==> src/rtl/best_match_pkg.sv <==
// Shared types, constants and fp32 helpers for the best-match tracker.
`timescale 1ns/1ps
package best_match_pkg;

   typedef enum logic [1:0] {
      ACCUM      = 2'd0,
      EMIT_IDX   = 2'd1,
      EMIT_SCORE = 2'd2
   } state_e;

   localparam logic [31:0] FP32_NEG_INF = 32'hFF800000;

   // Record word 0 layout: {found, zero pad, idx}
   localparam int REC_FOUND_BIT = 31;
   localparam int REC_IDX_LSB   = 0;

   // NaN: all-ones exponent with a non-zero mantissa (infinities are not NaN)
   function automatic logic fp32_is_nan(input logic [31:0] x);
      return (x[30:23] == 8'hFF) && (x[22:0] != 23'd0);
   endfunction

   // Maps fp32 onto an unsigned key whose integer order matches numeric order,
   // with -0.0 landing just below +0.0
   function automatic logic [31:0] fp32_order_key(input logic [31:0] x);
      return x[31] ? ~x : (x ^ 32'h80000000);
   endfunction

   // Inverse of fp32_order_key, so only the key needs to be stored
   function automatic logic [31:0] fp32_from_key(input logic [31:0] k);
      return k[31] ? (k ^ 32'h80000000) : ~k;
   endfunction

endpackage

==> src/rtl/fp32_max_select.sv <==
// Combinational compare of one candidate score against the running best key.
`timescale 1ns/1ps
module fp32_max_select
   import best_match_pkg::*;
(
   input  logic [31:0] candidate,
   input  logic [31:0] best_key,
   input  logic        found,
   output logic        update,
   output logic [31:0] cand_key
);

   // Strict greater-than keeps the earliest index on ties; NaN never wins
   always_comb begin
      cand_key = fp32_order_key(candidate);
      update   = !fp32_is_nan(candidate) && (!found || (cand_key > best_key));
   end

endmodule

==> src/rtl/best_match_tracker.sv <==
// Tracks the max fp32 score and its index over a sweep, then emits a 2-word record.
`timescale 1ns/1ps
module best_match_tracker
   import best_match_pkg::*;
#(
   parameter int NUM_ENTRIES = 128,
   parameter int IDX_W       = 16
)(
   input  logic        bus_clk,
   input  logic        rst_n,
   input  logic        score_tvalid,
   output logic        score_tready,
   input  logic [31:0] score_tdata,
   input  logic        score_tlast,
   input  logic        fifo_full,
   output logic        fifo_wren,
   output logic [31:0] fifo_din,
   output logic        sweep_done,
   output logic [15:0] sweep_count
);

   localparam logic [IDX_W-1:0] LAST_IDX = IDX_W'(NUM_ENTRIES - 1);

   state_e             state_q, state_d;
   logic [31:0]        best_key_q, best_key_d;
   logic [IDX_W-1:0]   best_idx_q, best_idx_d;
   logic               found_q, found_d;
   logic [IDX_W-1:0]   entry_cnt_q, entry_cnt_d;
   logic [15:0]        sweep_count_q, sweep_count_d;

   logic               accept;
   logic               sweep_end;
   logic               upd;
   logic [31:0]        cand_key;

   fp32_max_select u_sel (
      .candidate (score_tdata),
      .best_key  (best_key_q),
      .found     (found_q),
      .update    (upd),
      .cand_key  (cand_key)
   );

   assign accept    = score_tvalid && score_tready;
   assign sweep_end = score_tlast || (entry_cnt_q == LAST_IDX);

   // Outputs: handshakes and the record word muxed from the registered fields
   always_comb begin
      score_tready = rst_n && (state_q == ACCUM);
      fifo_wren    = ((state_q == EMIT_IDX) || (state_q == EMIT_SCORE)) && !fifo_full;
      sweep_done   = (state_q == EMIT_SCORE) && fifo_wren;
      sweep_count  = sweep_count_q;
      fifo_din     = 32'd0;
      if (state_q == EMIT_IDX) begin
         fifo_din[REC_IDX_LSB +: IDX_W] = best_idx_q;
         fifo_din[REC_FOUND_BIT]        = found_q;
      end else if (state_q == EMIT_SCORE) begin
         fifo_din = found_q ? fp32_from_key(best_key_q) : FP32_NEG_INF;
      end
   end

   // Next state: emit states only move on an actual FIFO write
   always_comb begin
      state_d = state_q;
      case (state_q)
         ACCUM:      if (accept && sweep_end) state_d = EMIT_IDX;
         EMIT_IDX:   if (fifo_wren)           state_d = EMIT_SCORE;
         EMIT_SCORE: if (fifo_wren)           state_d = ACCUM;
         default:                             state_d = ACCUM;
      endcase
   end

   // Datapath: running best, entry counter and sweep counter
   always_comb begin
      best_key_d    = best_key_q;
      best_idx_d    = best_idx_q;
      found_d       = found_q;
      entry_cnt_d   = entry_cnt_q;
      sweep_count_d = sweep_count_q;
      if (state_q == ACCUM && accept) begin
         if (upd) begin
            best_key_d = cand_key;
            best_idx_d = entry_cnt_q;
            found_d    = 1'b1;
         end
         // Hold the counter on the closing score so it never passes NUM_ENTRIES-1
         if (!sweep_end) entry_cnt_d = entry_cnt_q + IDX_W'(1);
      end
      if (state_q == EMIT_SCORE && fifo_wren) begin
         best_key_d    = 32'd0;
         best_idx_d    = '0;
         found_d       = 1'b0;
         entry_cnt_d   = '0;
         sweep_count_d = sweep_count_q + 16'd1;
      end
   end

   // State register
   always_ff @(posedge bus_clk or negedge rst_n) begin
      if (!rst_n) state_q <= ACCUM;
      else        state_q <= state_d;
   end

   // Record and counter registers
   always_ff @(posedge bus_clk or negedge rst_n) begin
      if (!rst_n) begin
         best_key_q    <= 32'd0;
         best_idx_q    <= '0;
         found_q       <= 1'b0;
         entry_cnt_q   <= '0;
         sweep_count_q <= 16'd0;
      end else begin
         best_key_q    <= best_key_d;
         best_idx_q    <= best_idx_d;
         found_q       <= found_d;
         entry_cnt_q   <= entry_cnt_d;
         sweep_count_q <= sweep_count_d;
      end
   end

endmodule

==> config.mk <==
export PLATFORM = asap7
export DESIGN_NAME = best_match_tracker
export DESIGN_NICKNAME = d
export VERILOG_FILES = /design/src/rtl/best_match_pkg.sv /design/src/rtl/fp32_max_select.sv /design/src/rtl/best_match_tracker.sv
export SDC_FILE = /design/constraint.sdc
export NUM_CORES = 1
export LEC_CHECK = 0
export ABC_AREA = 0
export BUFFER_PORTS_ARGS = -buffer_cell BUFx2_ASAP7_75t_R
export CAP_MARGIN = 20
export CORE_ASPECT_RATIO = 1.75
export CORE_MARGIN = 1
export CORE_UTILIZATION = 60
export CORNER = WC
export CTS_BUF_LIST = BUFx8_ASAP7_75t_R
export DETAILED_ROUTE_END_ITERATION = 12
export GPL_ROUTABILITY_DRIVEN = 0
export PLACE_DENSITY = 0.83
export SLEW_MARGIN = 20
export SYNTH_ARGS = -nofsm -noshare
export SYNTH_HDL_FRONTEND = slang
export SYNTH_HIERARCHICAL = 1
export SYNTH_MINIMUM_KEEP_SIZE = 0
export SYNTH_SLANG_ARGS = --single-unit
==> constraint.sdc <==
# times in ps, capacitances in fF
create_clock -name bus_clk -period 810 [get_ports bus_clk]
set_input_delay 162 -clock bus_clk [delete_from_list [all_inputs] [get_ports bus_clk]]
set_output_delay 162 -clock bus_clk [all_outputs]
set_load 1 [all_outputs]
Word-level counts from Yosys, hierarchy flattened. Cells that the tools add are included. W data, S select, Z words.

Input bits: 37. Register bits: 83. Output and inout port bits: 51.

$lt $le $gt $ge: 1. Mux-type cells: 23. Bitwise logic cells: 4. $add $sub $neg: 2. Equal/unequal tests: 8. Reduce and logical (&&, ||, !) cells: 21.

Operators with widths (number): $mux W32 (7); $mux W16 (7); $not A32 Y32 (2); $add A16 B1 Y16 const B (2); $gt A32 B32 Y1 (1); $reduce_bool A23 Y1 (1); $eq A16 B7 Y1 const B (1); $mux W15 (1); $eq A8 B8 Y1 const B (1); $logic_and A1 B1 Y1 (8); $mux W2 (3); $ne A2 B2 Y1 const B (3); $pmux W2 S3 (1); $mux W1 (4); $reduce_and A2 Y1 (2); $reduce_bool A2 Y1 (2); $logic_not A1 Y1 (3); $logic_or A1 B1 Y1 (3); $reduce_and A3 Y1 (1); $eq A2 B1 Y1 const B (1); $eq A2 B2 Y1 const B (1); $logic_not A2 Y1 (1); $ne A2 B1 Y1 const B (1); $not A1 Y1 (2).

Depth between registers and ports, before layout.
Depth in word-level cells: 8. Mapped depth: 14.

Hierarchy. The synthesis kept the hierarchy.

By module, submodules not included: best_match_tracker (area each 66.193 sq um, instances 1, cells each 443); fp32_max_select (area each 24.888 sq um, instances 1, cells each 214).

Worst setup path after synthesis. Ideal clock, no wire load.

Path type: in2reg. From: input port score_tdata[31]. To: register best_idx_q[13]. Setup time: 14.2 ps. Stages: 13. Path slack: 60.6 ps. Data required time: 795.8 ps. Data arrival time: 735.2 ps. Path through: BUFx12f BUFx12f AO221x1 AND2x2 OR5x1 OA21x2 OA221x2 AO221x1 NAND2x1 BUFx2 BUFx2 BUFx2 OAI21x1.

Cells in the longest elaborated chain, start to end: 7.

RTL lines: from (decl) (RTL line best_match_tracker.sv:13) `input logic [31:0] score_tdata,`; $not A1 Y1 (no source line) / $not A32 Y32 (equally long branches); $mux W32 (*) (RTL line best_match_pkg.sv:25) `return x[31] ? ~x : (x ^ 32'h80000000);`; $gt A32 B32 Y1 (*) (RTL line fp32_max_select.sv:16) `update = !fp32_is_nan(candidate) && (!found || (cand_key > best_key));`; $logic_or A1 B1 Y1 (*) (RTL line fp32_max_select.sv:16); $logic_and A1 B1 Y1 (*) (RTL line fp32_max_select.sv:16); named net upd (RTL line best_match_tracker.sv:33) `logic upd;`; $reduce_bool A2 Y1 (no source line) (*); $reduce_and A2 Y1 (no source line) (*); to (signal assigned) (RTL line best_match_tracker.sv:114) `best_idx_q <= best_idx_d;`; to (decl) (RTL line best_match_tracker.sv:26) `logic [IDX_W-1:0] best_idx_q, best_idx_d;`.

Mark *: on every way through the listed nets, which the timed path passes. The rest lies on a longest branch. A chain may end at the register's enable or synchronous reset.

Worst setup path after layout.
From: input port score_tdata[31]. To: register best_key_q[12].

RTL lines: $mux W32 (RTL line best_match_pkg.sv:25); named net cand_key[15] (RTL line best_match_tracker.sv:34) `logic [31:0] cand_key;`; $gt A32 B32 Y1 (RTL line fp32_max_select.sv:16); $logic_or A1 B1 Y1 (RTL line fp32_max_select.sv:16); $logic_and A1 B1 Y1 (RTL line fp32_max_select.sv:16); named net upd (RTL line best_match_tracker.sv:33); $reduce_bool A2 Y1 (no source line); $reduce_and A2 Y1 (no source line); to (signal assigned) (RTL line best_match_tracker.sv:113) `best_key_q <= best_key_d;`; to (decl) (RTL line best_match_tracker.sv:25) `logic [31:0] best_key_q, best_key_d;`.

The timed path passes the listed nets, and every way through them passes these cells. The select of a mux whose other input is x is not followed.

==> impl_metrics.env <==
export IMPL_outcome="complete, no violations"
export IMPL_rrSetupSlack_ps=107
export IMPL_wirelength_um=1840
export IMPL_drv_slew=0
export IMPL_drive_gt1_frac=0.353
export IMPL_dr_pass1_iters=4
export IMPL_crit_path_start_kind="input port"
export IMPL_grt_pass1_vias=6209
export IMPL_power_leakage_nw=1020
export IMPL_cp_end_kind="flop"
export IMPL_hpwlAfterDp_um=1480
export IMPL_layout_common_cells="94 x INVx1, 94 x BUFx2, 83 x DFFASRHQNx1, 83 x TIEHIx1, 55 x XOR2x2"
export IMPL_core_region_area_um2=150
export IMPL_synthCells=657
export IMPL_max_freq_mhz=1360
export IMPL_min_from="entry_cnt_q[15]"
export IMPL_grt_max_degree=52
export IMPL_crit_family="simple AND/OR/NAND/NOR gates"
export IMPL_yosys_most_used_dff="DFFASRHQNx1"
export IMPL_max_slew_margin_rel=0.454
export IMPL_ff2ff_path_depth=12
export IMPL_critical_path_buf_inv_count=3
export IMPL_cts_root_buf="BUFx8"
export IMPL_worst_ir_drop_vdd_mv=1.56
export IMPL_setup_viol=0
export IMPL_avgViaCountPerCell=6.75
export IMPL_power_density_nw_per_um2=5080
export IMPL_hold_path_depth=1
export IMPL_cts_sinks=83
export IMPL_clk_latency_ps=78
export IMPL_p_sw_mw=0.204
export IMPL_postCtsSetupRepairBufs=0
export IMPL_portBuffers=87
export IMPL_clkPwrFrac=0.132
export IMPL_worstSetupStartpoint="score_tdata[31]"
export IMPL_final_cell_area_um2=106
export IMPL_clock_path_buffers=2
export IMPL_postPlaceCellArea_um2=103
export IMPL_cts_inserted_buffers=9
export IMPL_synth_comb_area_leader="simple AND/OR/NAND/NOR gates"
export IMPL_fin_nets=854
export IMPL_cpMaxStageDelayCell="OR5x1"
export IMPL_drc=0
export IMPL_r2r_end="best_key_q[12]"
export IMPL_period_share=0.906
export IMPL_rsz0062_at_grt="false"
export IMPL_cts_hold_buf=0
export IMPL_p_seq_frac=0.309
export IMPL_yosys_warnings=33
export IMPL_tightest_slew_ps=175
export IMPL_grt_pass1_wl_um=2970
export IMPL_ctsResizeCount=0
export IMPL_worstHoldEndpoint="best_idx_q[15]"
export IMPL_hold_viol=0
export IMPL_switching_share=0.380
export IMPL_die_h_um=18.3
export IMPL_fin_crit_ps=734
export IMPL_wl_per_cell_um=1.96
export IMPL_hp_class="reg -> reg"
export IMPL_crit_chain="BUFx2 -> BUFx6f -> XOR2x2 -> XNOR2x2 -> AOI221x1 -> NAND2x1 -> OR5x1 -> OA221x2 -> AO221x1 -> NAND2x1 -> BUFx6f -> AND3x1 -> AO21x1"
export IMPL_arrival_ps=781
export IMPL_syn_area_per_cell_um2=0.139
export IMPL_synth_xor_area_frac=0.184
export IMPL_path_class="in -> reg"
export IMPL_seq_area_frac_synth=0.345
export IMPL_ant_nets=0
export IMPL_syn_cell_area_um2=91.1
export IMPL_num_vias=6361
export IMPL_dieArea_um2=207
export IMPL_crit_fanout=40
export IMPL_pin_count=88
export IMPL_h_tree_depth=3
export IMPL_clk_pin_slew_worst_paths_ps=26
export IMPL_grt_util_all_layers=0.111
export IMPL_synth_simple_area_share=0.193
export IMPL_grt_overflow_total=0
export IMPL_cts_tree="done"
export IMPL_async_reset_ff_frac=1.00
export IMPL_antenna_cells=0
export IMPL_drtIter0Drc=140
export IMPL_num_rows=60
export IMPL_skew_ps=4.50
export IMPL_synth_compound_area_share=0.184
export IMPL_initial_core_util=0.609
export IMPL_area_growth_pct=16.1
export IMPL_crit_required_ps=857
export IMPL_internal_power_mw=0.332
export IMPL_netlist_cell_type_count=41
export IMPL_r2r_start="best_key_q[23]"
export IMPL_fin_tns_setup_ps=0
export IMPL_synthAdderAreaFrac=0.00720
export IMPL_fillCellCount=743
export IMPL_dieWidth_um=11.3
export IMPL_critPathMaxStageDelay_ps=73
export IMPL_cap_violations=0
export IMPL_ys_ff_latch=83
export IMPL_pwr_share_comb=0.560
==> worst register-to-register path: stages, from the launching register on <==
cell and delay [ps]:
DFFASRHQNx1 100, INVx1 36, XNOR2x2 65, OR3x1 55, AO221x1 62, AOI211x1 46
NAND2x1 26, OA221x2 50, AO221x1 54, NAND2x1 33, BUFx6f 64, AND3x1 56
AO21x1 26
==> through the flow <==
stage	setup WS (ps)	utilization	instances	power, mW	hold slack [ps]
2_1_floorplan	60.6	-	739	0.421	86.0
3_3_place_gp	14.3	0.684	920	0.455	90.2
5_1_grt	62.3	0.707	942	0.554	93.2
3_5_place_dp	1.43	0.689	924	0.465	91.5
4_1_cts	83.8	0.703	940	0.535	91.3
6_report	76.4	0.707	942	0.537	90.3
==> final cells by class <==
cell class | count | area (µm²) | area share
sequential | 83 | 31.5 | 0.298
clock buffer | 9 | 1.57 | 0.0149
multi-input combinational | 436 | 51.7 | 0.489
inverter | 96 | 4.23 | 0.0400
tap | 120 | 3.50 | 0.0331
clock inverter | 7 | 0.642 | 0.00607
timing repair buffer | 108 | 9.03 | 0.0853
tie | 83 | 3.63 | 0.0343
==> power by group through the flow <==
stage / Combinational, mW / Clock [mW] / Sequential, mW
final: 0.300 / 0.0707 / 0.166
after detailed placement: 0.298 / 0 / 0.167
after global placement: 0.289 / 0 / 0.166
after floorplan: 0.262 / 0 / 0.159
after CTS: 0.299 / 0.0705 / 0.165
after global routing: 0.312 / 0.0737 / 0.168
==> Yosys cell counts (15+ instances only) <==
master	instances	area share
XOR2x2	55	0.097
OAI21x1	32	0.041
AND3x1	43	0.041
BUFx2	35	0.028
DFFASRHQNx1	83	0.35
OAI22x1	17	0.027
OR3x1	45	0.043
OA21x2	15	0.017
NAND2x1	17	0.016
INVx1	94	0.045
XNOR2x2	46	0.081
AND2x2	23	0.022
AO21x1	43	0.041
==> routing by layer <==
layer,routed length (µm),track usage
M7,0,0
M6,0,0
M5,69,0.0308
M4,136,0.0259
M3,1080,0.269
M2,552,0.206
==> flip-flops by register name, indices dropped and copies added (netlist names) <==
| name | cells |
|---|---|
| best_idx_q | 16 |
| best_key_q | 32 |
| entry_cnt_q | 16 |
| found_q | 1 |
| state_q | 2 |
| sweep_count | 16 |
==> worst max-delay path by stage <==
stage                endpoint  cells after the start
6_report       best_key_q[12]                     13
5_1_grt        best_key_q[12]                     13
4_1_cts        best_key_q[15]                     13
3_5_place_dp   best_key_q[15]                     13
3_3_place_gp   best_key_q[14]                     13
2_1_floorplan  best_idx_q[13]                     13
==> cell families after synthesis <==
| family | after synthesis |
|---|---|
| and+or+nand+nor | 186 |
| other | 1 |
| AOI/OAI and AO/OA | 141 |
| DFF | 83 |
| adders and majority gates | 5 |
| buffers and inverters | 137 |
| xor gates and xnor gates | 104 |
Note: power is estimated with default switching activity, not from simulation.
